## src/rtl/reg_write_arbiter_pkg.sv

```systemverilog
`default_nettype none
// ============================================================================
// Module   : reg_write_arbiter_pkg
// Purpose  : Shared defaults and FSM state encoding for the register write
//            arbiter and its round-robin picker.
// Revision : 1.0 - initial release
// ============================================================================
package reg_write_arbiter_pkg;

    // Default geometry of the write path
    localparam int c_WIDTH_DEF = 16;
    localparam int c_NREQ_DEF  = 3;
    localparam int c_NREG_DEF  = 4;

    // Each requester addresses its target register with a 2-bit index
    localparam int c_ADDR_W    = 2;

    // Two-state write FSM
    localparam int                  c_STATE_W = 1;
    localparam logic [c_STATE_W-1:0] c_S_IDLE  = 1'b0;
    localparam logic [c_STATE_W-1:0] c_S_WRITE = 1'b1;

    // Index width that stays at least one bit for a single requester
    function automatic int idx_width(input int n);
        return (n > 1) ? $clog2(n) : 1;
    endfunction

endpackage
`default_nettype wire

```

## src/rtl/reg_write_arbiter_rr_pick.sv

```systemverilog
`default_nettype none
// ============================================================================
// Module   : rr_pick
// Purpose  : Combinational round-robin choice. The scan starts one past the
//            previous winner and wraps, so the previous winner has the lowest
//            priority this round.
// Revision : 1.0 - initial release
// ============================================================================
module rr_pick
    import reg_write_arbiter_pkg::*;
#(
    parameter int NREQ = c_NREQ_DEF,
    parameter int IDXW = idx_width(c_NREQ_DEF)
) (
    input  logic [NREQ-1:0] i_req,
    input  logic [IDXW-1:0] i_last_winner,
    output logic            o_valid,
    output logic [IDXW-1:0] o_winner
);

    int w_dist;
    int w_best;

    // Winner is the requesting index with the smallest distance after last_winner
    always_comb begin
        o_valid  = 1'b0;
        o_winner = '0;
        w_dist   = 0;
        w_best   = NREQ;
        for (int k = 0; k < NREQ; k++) begin
            w_dist = (k - int'(i_last_winner) - 1 + 2 * NREQ) % NREQ;
            if (i_req[k] && (w_dist < w_best)) begin
                w_best   = w_dist;
                o_valid  = 1'b1;
                o_winner = IDXW'(k);
            end
        end
    end

endmodule
`default_nettype wire

```

## src/rtl/reg_write_arbiter.sv

```systemverilog
`default_nettype none
// ============================================================================
// Module   : reg_write_arbiter
// Purpose  : Round-robin arbiter that lets several requesters write a bank of
//            external load-enabled registers over one shared data bus. A write
//            takes an arbitration edge plus one WRITE cycle; all outputs are
//            registered.
// Revision : 1.0 - initial release
// ============================================================================
module reg_write_arbiter
    import reg_write_arbiter_pkg::*;
#(
    parameter int WIDTH = c_WIDTH_DEF,
    parameter int NREQ  = c_NREQ_DEF,
    parameter int NREG  = c_NREG_DEF
) (
    input  logic                   CLK,
    input  logic                   RST,
    input  logic [NREQ-1:0]        req,
    input  logic [NREQ*2-1:0]      addr,
    input  logic [NREQ*WIDTH-1:0]  wdata,
    output logic [NREQ-1:0]        gnt,
    output logic [NREG-1:0]        reg_load,
    output logic [WIDTH-1:0]       reg_in,
    output logic                   busy,
    output logic [7:0]             wr_count
);

    localparam int IDXW = idx_width(NREQ);

    logic [c_STATE_W-1:0] r_state;
    logic [c_STATE_W-1:0] w_state_nxt;
    logic [IDXW-1:0]      r_last;
    logic                 w_valid;
    logic [IDXW-1:0]      w_winner;
    logic                 w_arb;
    logic [c_ADDR_W-1:0]  w_addr_sel;
    logic [WIDTH-1:0]     w_data_sel;
    logic [NREQ-1:0]      w_gnt_nxt;
    logic [NREG-1:0]      w_load_nxt;
    logic [WIDTH-1:0]     w_reg_in_nxt;
    logic                 w_busy_nxt;
    logic [NREQ-1:0]      r_gnt;
    logic [NREG-1:0]      r_load;
    logic [WIDTH-1:0]     r_reg_in;
    logic                 r_busy;
    logic [7:0]           r_count;

    rr_pick #(
        .NREQ (NREQ),
        .IDXW (IDXW)
    ) u_rr_pick (
        .i_req         (req),
        .i_last_winner (r_last),
        .o_valid       (w_valid),
        .o_winner      (w_winner)
    );

    // Arbitration only happens from IDLE; WRITE always lasts a single cycle
    assign w_arb = (r_state == c_S_IDLE) && w_valid;

    // State register
    always_ff @(posedge CLK or posedge RST) begin
        if (RST) begin
            r_state <= c_S_IDLE;
        end else begin
            r_state <= w_state_nxt;
        end
    end

    // Next-state logic
    always_comb begin
        w_state_nxt = c_S_IDLE;
        if (r_state == c_S_IDLE) begin
            w_state_nxt = w_valid ? c_S_WRITE : c_S_IDLE;
        end
    end

    // Select the winning requester's address and data
    always_comb begin
        w_addr_sel = '0;
        w_data_sel = '0;
        for (int k = 0; k < NREQ; k++) begin
            if (int'(w_winner) == k) begin
                w_addr_sel = addr[c_ADDR_W*k +: c_ADDR_W];
                w_data_sel = wdata[WIDTH*k +: WIDTH];
            end
        end
    end

    // Output decode: values to be registered for the coming WRITE cycle
    always_comb begin
        w_gnt_nxt    = '0;
        w_load_nxt   = '0;
        w_reg_in_nxt = '0;
        w_busy_nxt   = 1'b0;
        if (w_arb) begin
            for (int k = 0; k < NREQ; k++) begin
                if (int'(w_winner) == k) begin
                    w_gnt_nxt[k] = 1'b1;
                end
            end
            // Indices beyond the register bank load nothing
            for (int k = 0; k < NREG; k++) begin
                if (int'(w_addr_sel) == k) begin
                    w_load_nxt[k] = 1'b1;
                end
            end
            w_reg_in_nxt = w_data_sel;
            w_busy_nxt   = 1'b1;
        end
    end

    // Output registers, write counter and round-robin pointer
    always_ff @(posedge CLK or posedge RST) begin
        if (RST) begin
            r_gnt    <= '0;
            r_load   <= '0;
            r_reg_in <= '0;
            r_busy   <= 1'b0;
            r_count  <= '0;
            r_last   <= IDXW'(NREQ - 1);
        end else begin
            r_gnt    <= w_gnt_nxt;
            r_load   <= w_load_nxt;
            r_reg_in <= w_reg_in_nxt;
            r_busy   <= w_busy_nxt;
            if (r_state == c_S_WRITE) begin
                r_count <= r_count + 8'd1;
            end
            if (w_arb) begin
                r_last <= w_winner;
            end
        end
    end

    assign gnt      = r_gnt;
    assign reg_load = r_load;
    assign reg_in   = r_reg_in;
    assign busy     = r_busy;
    assign wr_count = r_count;

endmodule
`default_nettype wire

```

## config.mk

```make
export PLATFORM = asap7
export DESIGN_NAME = reg_write_arbiter
export DESIGN_NICKNAME = d
export VERILOG_FILES = /design/src/rtl/reg_write_arbiter_pkg.sv /design/src/rtl/reg_write_arbiter_rr_pick.sv /design/src/rtl/reg_write_arbiter.sv
export SDC_FILE = /design/constraint.sdc
export NUM_CORES = 1
export LEC_CHECK = 0
export BUFFER_PORTS_ARGS = -buffer_cell BUFx4_ASAP7_75t_R
export CORE_MARGIN = 1.5
export CORE_UTILIZATION = 44
export CORNER = TC
export CTS_CLUSTER_SIZE = 40
export DETAILED_ROUTE_END_ITERATION = 7
export GPL_TIMING_DRIVEN = 0
export PLACE_DENSITY = 0.78
export SYNTH_ARGS = -nofsm -noshare
export SYNTH_HDL_FRONTEND = slang
export SYNTH_HIERARCHICAL = 1
export SYNTH_MINIMUM_KEEP_SIZE = 0
export SYNTH_SLANG_ARGS = --single-unit
```

## constraint.sdc

```tcl
# times in ps, capacitances in fF
create_clock -name CLK -period 270 [get_ports CLK]
set_clock_uncertainty 20 [all_clocks]
set_input_delay 13.5 -clock CLK [delete_from_list [all_inputs] [get_ports CLK]]
set_output_delay 13.5 -clock CLK [all_outputs]
set_load 1 [all_outputs]
```

==> impl_results.md, run 1 <==
- Status: complete, but fails checks
- Failing checks: negative setup slack
- RSZ-0062 raised after global routing: true
- Root buf cell: BUFx2
- Max cap viols: 0
- Slew headroom: 10.08%
- IO Count: 91
- Critical Path Fanout Max: 10
- Power Dens Cells: 13250 nW/um^2
- Max incr delay on CP: 66 ps
- Switching share of power: 31.11%
- Syn Std Cell Area: between 20 and 30 um^2
- Internal Power: 402.7 uW
- Drt wl/cell: 1.543 um
- Final min period: ~280 ps
- Pwr Total: 584.6 uW
- Vias in the first global route: 2212
- Setup violators final: 20
- Startpoint types: flop
- Vias/cell: 5.370
- Share of total power in combinational logic: 50.4%
- Worst VDD drop: 3730 uV
- Drt drc: 0
- Yosys top cell area share: approximately 50%
- Global-route wire length before repair: 1008 um
- Die Ht: 10.75 um
- Area of the core: 58.38 um^2
- Main flop type after synthesis: DFFASRHQNx1
- Setup CP Type: reg2reg
- Psw: roughly 180 uW
- Cells after Synth: 193
- Die width: between 10 and 15 um
- Worst-Margin Slew: 287.7 ps
- CP Data Required Time: 284 ps
- Fmax: 3.527 GHz
- Final setup margin: -13.56 ps
- Grt ovf: 0
- Syn avg cell area: 0.1370 um^2
- Die area: ~120 um^2
- Sequential power share: between 30 and 40%
- HP Class: in2reg
- Max Transition Viols Final: 0
- First-pass DRT Iterations: 2
- Clk slew on worst S/H paths: roughly 32 ps
- Initial core utilization: 45.30%
- RD Place Congestion: 0.5276
- Final core occ: 75.57%
- Total global-route track usage: 6.986%
- Area leader, netlist: DFFASRHQNx1
- Async SR Flop Fraction: 100.0%
- CTS sink cnt: 34
- Clock share of power: 16.7%
- CP Cell Sequence: INVx2 -> OA21x2 -> OA21x2 -> INVx2 -> BUFx6f -> AO21x1 -> AOI22x1 -> AND3x1
- DP Cell Count: ~370
- Fin. Hold Viols: 0
- Yosys warns: 33
- Register area share after synthesis: 48.73%
- Port Buffers: 90
- CP delay by family, top: compound AO/OA/AOI/OAI gates
- ANT cells: 0
- Drt total wl: 671 um
- Htree depth: 2
- Most common cell in the netlist: INVx1
- Crit path buffers/inverters: 3
- CTS tree: done
- Critical path arrival: 297 ps
- Synth area leaders: DFFASRHQNx1 49%, AND2x2 13%, AO22x1 8.9%
- Initial drt markers: 30
- Core Rows: 28
- Largest net degree at the start of global routing: 35
- HPWL after DPL: 501.8 um
- CTS buffer count: 5
- List of most frequent post-synthesis cells: 39 x INVx1, 38 x AND2x2, 34 x DFFASRHQNx1
- Clk Latency, worst-skew pair: between 50 and 60 ps
- Seq cells post-synth: 34
- Netlist cell types: 21
- Fraction of final layout cells sized beyond drive strength 1: 58.05%
- Layout area overhead: 66.81%
- # nets final: 437
- TNS Setup: -173.5 ps
- Via count: between 2000 and 2500
- Layout Cells excl Fill: 435
- Static Leak: 35.07 nW
- CTS max path bufs: 2
- Routed Antenna Nets: 0
- Final Cycle Share: 105.0%
- Worst setup EP type: flop
- Critical Path Slowest Stage Cell: DFFASRHQNx1
==> cell usage in the layout (no fill, tap or decap), types with 2 or more instances in the layout <==
master,netlist,final
AOI22x1,2,2
AND2x2,38,36
BUFx2,10,62
BUFx6f,0,4
OR3x1,3,3
INVx2,2,5
AO22x1,18,16
BUFx3,0,4
BUFx4,0,90
AND2x4,0,2
AO22x2,0,2
OR2x2,2,2
AO21x1,19,19
AND3x1,7,7
OR4x1,2,2
DFFASRHQNx1,34,34
OA21x2,5,5
NAND2x1,2,2
INVx1,39,36
XNOR2x2,4,4
TIEHIx1,1,34
==> state kept, by name (all words and copies together), names as in the netlist <==
register and flops:
busy 1, gnt 3, r_last 2, reg_in 16
reg_load 4, wr_count 8
==> kinds of logic after synthesis <==
logic type             after synthesis  synth area share (%)
AND/OR/NAND/NOR                     54                 17.97
buffers and inverters               51                 9.647
AO/OA/AOI/OAI                       47                 19.79
flip-flops                          34                 48.73
XOR/XNOR                             6                 3.693
other                                1                0.1654
==> per-layer routing <==
layer  global-route usage [%]  routed length [um]  up-vias  part of all wire, %
M1                          -                   -      942                    -
M2                      13.14                 212     1173                   32
M3                      13.79                 326      162                   49
M4                      2.923                  66       59                  9.8
M5                      4.576                  65        0                  9.7
M6                          0                   0        0                    0
M7                          0                   0        -                    0
==> cell type report <==
cell class                 count  area (um^2)
fill                         287        14.26
timing repair buffer         145        13.21
sequential                    34        12.89
multi-input combinational    107        11.11
inverter                      41        1.866
tap                           56        1.633
tie                           34        1.487
buffer                        10        1.108
clock buffer                   8       0.8165
==> power by group through the flow <==
stage                     sequential (mW)  clock, mW  combinational, mW
after floorplan                     0.193          0              0.170
after global placement              0.195          0              0.267
after detailed placement            0.196          0              0.269
after CTS                           0.192     0.0992              0.294
final                               0.192     0.0974              0.295
after global routing                0.194      0.103              0.310
==> metrics by stage <==
stage	cell area [um^2]	setup WS (ps)	hold slack (ps)
after floorplan	27.94	0.2797	6.374
after global placement	38.75	-13.06	30.11
after detailed placement	38.75	-13.91	30.88
after CTS	43.45	-12.30	0.1783
final	44.12	-13.56	2.925
after global routing	44.12	-22.45	0.1859
==> path summary, 6_finish.rpt <==
check / startpoint / slack [ps] / endpoint / cells after the start
max: r_last[0]$_DFFE_PP0P_ / -14 / reg_load[0]$_DFF_PP0_ / 8
min: wdata[9] / 3 / reg_in[9]$_DFF_PP0_ / 4
max reg2reg: r_last[0]$_DFFE_PP0P_ / -14 / reg_load[0]$_DFF_PP0_ / 8
min reg2reg: wr_count[7]$_DFFE_PP0P_ / 44 / wr_count[7]$_DFFE_PP0P_ / 2
max in group asynchronous: RST / 106 / r_last[1]$_DFFE_PP1P_ / 2
min in group asynchronous: RST / 21 / wr_count[6]$_DFFE_PP0P_ / 2
==> what timing repair did <==
action / in CTS / in global routing
setup buffers: 1 / 0
pin swaps: 2 / 0
endpoints found under the hold margin: 21 / 7
gates resized for setup: 19 / 1
endpoints found under the setup margin: 20 / 21
hold buffers: 44 / 9
gates cloned: 1 / 0
==> worst min-delay path: cells and delay by family <==
| kind | cells | cell delay (ps) |
|---|---|---|
| AOI/OAI and AO/OA | 2 | 37 |
| buffers and inverters | 1 | 21 |
| and+or+nand+nor | 1 | 18 |
No activity file was read; power rests on OpenSTA's default activity.
==> inputs of run 2 (changes only) <==
--- a/config.mk
+++ b/config.mk
@@ -6,13 +6,15 @@
 export NUM_CORES = 1
 export LEC_CHECK = 0
 export BUFFER_PORTS_ARGS = -buffer_cell BUFx4_ASAP7_75t_R
+export CELL_PAD_IN_SITES_DETAIL_PLACEMENT = 2
+export CELL_PAD_IN_SITES_GLOBAL_PLACEMENT = 2
 export CORE_MARGIN = 1.5
-export CORE_UTILIZATION = 44
+export CORE_UTILIZATION = 27
 export CORNER = TC
 export CTS_CLUSTER_SIZE = 40
 export DETAILED_ROUTE_END_ITERATION = 7
 export GPL_TIMING_DRIVEN = 0
-export PLACE_DENSITY = 0.78
+export PLACE_DENSITY_LB_ADDON = 0.1
 export SYNTH_ARGS = -nofsm -noshare
 export SYNTH_HDL_FRONTEND = slang
 export SYNTH_HIERARCHICAL = 1
==> run 2 against run 1 <==
The run still ends with negative setup slack unresolved. Power shrank 0.80%. Worst hold slack gained 0.29 ps. Clock power shrank 21%. Cell area grew 3.8%. Non-clock buffer count grew 12. Maximum frequency grew 0.11%. Clock-buffer cell count shrank 1. Sequential cell count is the same. Routed wire length grew 25%. Sequential share of layout area shrank 1.1 points. Sequential power is essentially flat. Largest power group unchanged.
==> impl_results.md, run 2 (synthesized netlist as in run 1, its figures left out) <==
- Status: complete, but fails checks
- Failing checks: negative setup slack
- Max cap viols: 0
- Grt ovf: 0
- # nets final: 449
- HP Class: in2reg
- CTS tree: done
- Pre-CTS worst setup slack: -20.86 ps
- Setup violators final: 22
- RSZ-0062 raised after global routing: true
- Clk Latency, worst-skew pair: 51 ps
- CTS sink cnt: 34
- Initial core utilization: 27.53%
- Most frequent cells in the layout: 90 x BUFx4, 70 x BUFx2, 36 x INVx1
- Slew headroom: between 80% and 90%
- CP Data Required Time: 287 ps
- Largest net degree at the start of global routing: 35
- Htree depth: 2
- Die area: 166.3 um^2
- Layout area overhead: 73.21%
- Fillers: 679
- M3 WL: around 400 um
- Critical path arrival: 300 ps
- RD Place Congestion: 0.4976
- CTS buffer count: 5
- Vias/cell: 5.164
- Root buf cell: BUFx2
- Die width: approximately 13 um
- Hold worst-path end: gnt[1]$_DFF_PP0_
- Post-route cell area: 45.81 um^2
- Reg2Reg Capture Point: reg_in[15]$_DFF_PP0_
- HPWL after DPL: 586.8 um
- M4 Routed Length: just over 80 um
- Final min period: approximately 280 ps
- Worst Reg-to-Reg Cells: 9
- Routed Antenna Nets: 0
- IO Count: 91
- Max Transition Viols Final: 0
- Via count: about 2400
- Worst setup EP type: flop
- Wire length on M2: 299 um
- Initial drt markers: 52
- Multi-input gate area: about 11 um^2
- Area of the core: slightly below 100 um^2
- Startpoint types: flop
- Critical Path Fanout Max: 5
- R2r setup slk: -13 ps
- Global-route wire length before repair: 1265 um
- Drt total wl: 836 um
- CTS max path bufs: 2
- Fmax: 3.530 GHz
- Fraction of final layout cells sized beyond drive strength 1: 60.10%
- Max reg flops: 16
- Die Ht: 12.90 um
- Worst hold slack: 3.213 ps
- Total global-route track usage: roughly 6.1%
- Worst min-delay path startpoint: req[1]
- WHS Path Cells: 5
- Reg-to-reg critical path startpoint: r_last[0]$_DFFE_PP0P_
- Reg area: 12.89 um^2
- Worst VDD drop: ~3900 uV
- Most common cell after layout, fill and taps aside: BUFx4
- Pwr Total: 579.9 uW
- First-pass DRT Iterations: 2
- Vias in the first global route: 2488
- Power Dens Cells: 12660 nW/um^2
- Core Rows: 36
- Clk slew on worst S/H paths: 32 ps
- ANT cells: 0
- Port Buffers: 90
- Final Cycle Share: 104.9%
- Drt drc: 0
- Static Leak: 36.71 nW
- Drt wl/cell: between 1.5 and 2 um
- Setup CP Type: reg2reg
- Placed instance area: between 30 and 40 um^2
- Final setup margin: -13.26 ps
- Worst-Margin Slew: 56.24 ps
- Fin. Hold Viols: 0
[run 2: cell count changes in the layout (fill, tap and decap cells not counted), sizes merged]
cell  delta
INV      +1
BUF     +11
[run 2: worst max-delay path by stage]
stage	endpoint	cells after the start	slack, ps	start
after floorplan	reg_load[1]$_DFF_PP0_	8	0.3	r_last[0]$_DFFE_PP0P_
after global placement	reg_load[2]$_DFF_PP0_	9	-19	r_last[0]$_DFFE_PP0P_
after detailed placement	reg_load[3]$_DFF_PP0_	8	-21	r_last[0]$_DFFE_PP0P_
after CTS	reg_in[1]$_DFF_PP0_	9	-13	r_last[0]$_DFFE_PP0P_
after global routing	reg_in[15]$_DFF_PP0_	10	-24	r_last[0]$_DFFE_PP0P_
final	reg_in[15]$_DFF_PP0_	9	-13	r_last[0]$_DFFE_PP0P_
[run 2: metal layers]
layer / GRT usage [%] / part of all wire, % / vias up
M3: 12.65 / 48 / 124
M4: 3.376 / 9.9 / 57
M7: 0 / 0 / -
M2: 11.33 / 36 / 1244
M6: 0 / 0 / 0
M1: - / - / 966
M5: 2.462 / 6.5 / 0
[run 2: report_power, final]
group          total (mW)  internal [mW]  switching, mW
registers           0.192          0.170         0.0221
logic               0.310          0.192          0.118
clock network      0.0773         0.0276         0.0497
total               0.580          0.390          0.190
[run 2: repair_timing]
action	CTS	global route
setup buffers	3	1
gates resized for setup	19	6
hold buffers	52	8
hold endpoints to repair	21	21
endpoints found under the setup margin	20	21
pin swaps	6	13
gates cloned	0	1
[run 2: critical path, stage by stage, from the launching register on]
cell         delay [ps]
DFFASRHQNx1          66
INVx2                18
OA21x2               23
OA21x2               27
BUFx6f               21
BUFx6f               17
AND2x2               19
AO21x1               15
AO22x1               21
AND2x2               19
[run 2: through the flow]
step           instances  utilization, %  TNS [ps]
2_1_floorplan        226               -         0
3_3_place_gp         388           40.83    -197.7
3_5_place_dp         388           40.83    -255.9
4_1_cts              451           46.30    -225.7
5_1_grt              463           47.69    -452.6
6_report             463           47.69    -203.7
[run 2: layout make-up]
cell class | instances | area share, %
multi-input cells | 107 | 24.47
clock inverters | 1 | 0.1591
flip-flops and latches | 34 | 28.13
plain buffers | 10 | 2.546
clock buffers | 7 | 1.114
well taps | 72 | 4.583
inverters | 41 | 4.074
repair buffers | 157 | 31.67
tie cells | 34 | 3.246
==> inputs of run 3 (changes only) <==
--- a/config.mk
+++ b/config.mk
@@ -14,7 +14,9 @@
 export CTS_CLUSTER_SIZE = 40
 export DETAILED_ROUTE_END_ITERATION = 7
 export GPL_TIMING_DRIVEN = 0
+export HOLD_SLACK_MARGIN = 10.0
 export PLACE_DENSITY_LB_ADDON = 0.1
+export SETUP_SLACK_MARGIN = 50.0
 export SYNTH_ARGS = -nofsm -noshare
 export SYNTH_HDL_FRONTEND = slang
 export SYNTH_HIERARCHICAL = 1
==> run 3 against run 2 <==
The flow still finishes with violations (negative setup slack). Largest cell class unchanged. Routed wire length rose by 10%. Sequential share of layout area is 1.5 points lower. Largest power group unchanged. Register-to-register slack got worse by 6 ps. Combinational power grew 13%. Sequential cell count unchanged. Cell area grew 5.5%.
==> impl_results.md, run 3 (synthesized netlist as in run 1, its figures left out) <==
- Fraction of final layout cells sized beyond drive strength 1: approximately 63%
- Post-route cell area: 48.35 um^2
- CTS tree: done
- Global-route wire length before repair: 1353 um
- Critical path origin: r_last[0]$_DFFE_PP0P_
- Initial drt markers: 8
- Worst VDD drop: 2705 uV
- Vias in the first global route: ~2700
- Via count: 2570
- CTS sink cnt: 34
- Layout area overhead: 82.80%
- Clk Latency, worst-skew pair: 53 ps
- Die width: about 13 um
- Critical Path Slowest Stage Cell: DFFASRHQNx1
- Die area: 166.3 um^2
- Reg2Reg Capture Point: reg_load[2]$_DFF_PP0_
- ANT cells: 0
- Max incr delay on CP: 68 ps
- Htree depth: 2
- Vias/cell: 5.266
- Reg-to-reg critical path startpoint: r_last[0]$_DFFE_PP0P_
- First-pass DRT Iterations: 2
- Worst setup EP type: flop
- Die Ht: 12.90 um
- Worst hold slack: 12.72 ps
- Final min period: 289.6 ps
- Critical path arrival: 305 ps
- Drt wl/cell: 1.891 um
- HP Class: in2reg
- Drt drc: 0
- Most frequent cells in the layout: 87 x BUFx4, 81 x BUFx2, 35 x AND2x2
- Stages on worst setup path: 8
- Pwr Total: 643.9 uW
- Worst setup endpoint: reg_load[2]$_DFF_PP0_
- Most used cell, CP: OA21x2
- M3 WL: 452 um
- Max cap viols: 0
- Clk slew on worst S/H paths: 36 ps
- Slew headroom: 84.00%
- Worst-Margin Slew: 51.21 ps
- Crit path buffers/inverters: 2
- Static Leak: 40.05 nW
- Worst Reg-to-Reg Cells: 8
- Area of the core: between 90 and 100 um^2
- CP delay by family, top: compound AO/OA/AOI/OAI gates
- IO Count: 91
- Fillers: 707
- Final Cycle Share: 107.3%
- RD Place Congestion: 0.5137
- M4 Routed Length: about 62 um
- Max Transition Viols Final: 0
- Setup violators final: 22
- Initial core utilization: 27.53%
- RSZ-0062 raised after global routing: true
- Grt ovf: 0
- Total global-route track usage: around 6.5%
- CP Data Required Time: 285 ps
- Core Rows: 36
- Root buf cell: BUFx2
- Fmax: 3.453 GHz
- Wire length on M2: 336 um
- Fin. Hold Viols: 0
- Largest net degree at the start of global routing: 35
- CTS max path bufs: 2
- Most common cell after layout, fill and taps aside: BUFx4
- Placed instance area: 39.48 um^2
- Drt total wl: 923 um
- Failing checks: negative setup slack
- Startpoint types: flop
- Routed Antenna Nets: 0
- Critical Path Fanout Max: 5
- Max reg flops: 16
- # nets final: 474
- Port Buffers: 90
- CTS buffer count: 5
- CP Cell Sequence: INVx2 -> OA21x2 -> OA21x2 -> BUFx6f -> AND2x4 -> AO21x1 -> AO22x2 -> AND3x1
- R2r setup slk: -20 ps
- HPWL after DPL: 582.6 um
- Power Dens Cells: 13320 nW/um^2
- Setup CP Type: reg2reg
- Final setup margin: -19.61 ps
- Status: complete, but fails checks
run 3: power by group:
part	internal [mW]	switching, mW	total [mW]
logic	0.218	0.133	0.351
registers	0.170	0.0197	0.190
clock network	0.0484	0.0545	0.103
total	0.437	0.207	0.644
run 3: per-layer routing:
metal	vias up	share of wire [%]	GRT usage [%]
M7	-	0	0
M6	0	0	0
M5	2	7.6	3.250
M4	64	6.7	1.939
M3	133	49	13.66
M2	1354	36	12.75
M1	1017	-	-
run 3: final cells by class:
class	count	area, um^2	share of cell area, %
clock buffers	7	0.7436	1.538
well taps	72	2.100	4.343
clock inverters	1	0.08748	0.1809
repair buffers	182	16.72	34.59
tie cells	34	1.487	3.076
flip-flops and latches	34	12.89	26.66
plain buffers	10	1.225	2.533
inverters	41	1.910	3.951
multi-input cells	107	11.18	23.13
run 3: what timing repair did:
item,in CTS,in global routing
hold buffers,64,9
cloned,3,0
pin swaps,12,6
resized for setup,23,8
hold endpoints to repair,22,24
endpoints found under the setup margin,30,34
setup buffers,12,2
run 3: worst min-delay path by stage:
stage / depth (start not counted) / slack [ps] / to / start
after CTS: 5 / 10 / reg_in[4]$_DFF_PP0_ / wdata[36]
after global routing: 5 / 10 / reg_in[14]$_DFF_PP0_ / wdata[14]
final: 5 / 13 / reg_in[8]$_DFF_PP0_ / wdata[40]
after detailed placement: 3 / 31 / reg_load[2]$_DFF_PP0_ / addr[2]
after floorplan: 2 / 6 / reg_load[0]$_DFF_PP0_ / addr[2]
after global placement: 3 / 30 / reg_load[0]$_DFF_PP0_ / addr[2]
run 3: stage by stage:
| stage | setup slack, ps | cells | util, % | TNS, ps |
|---|---|---|---|---|
| 5_1_grt | -27.50 | 488 | 50.33 | -518.4 |
| 6_report | -19.61 | 488 | 50.33 | -332.3 |
| 2_1_floorplan | 2.252 | 226 | - | 0 |
| 4_1_cts | -20.69 | 475 | 48.91 | -320.7 |
| 3_5_place_dp | -17.74 | 388 | 41.11 | -187.7 |
| 3_3_place_gp | -17.47 | 388 | 41.11 | -181.7 |
run 3: worst reg2reg max path, stage by stage (launching register included):
cell,delay (ps)
DFFASRHQNx1,68
INVx2,18
OA21x2,25
OA21x2,29
BUFx6f,23
AND2x4,19
AO21x1,20
AO22x2,25
AND3x1,24
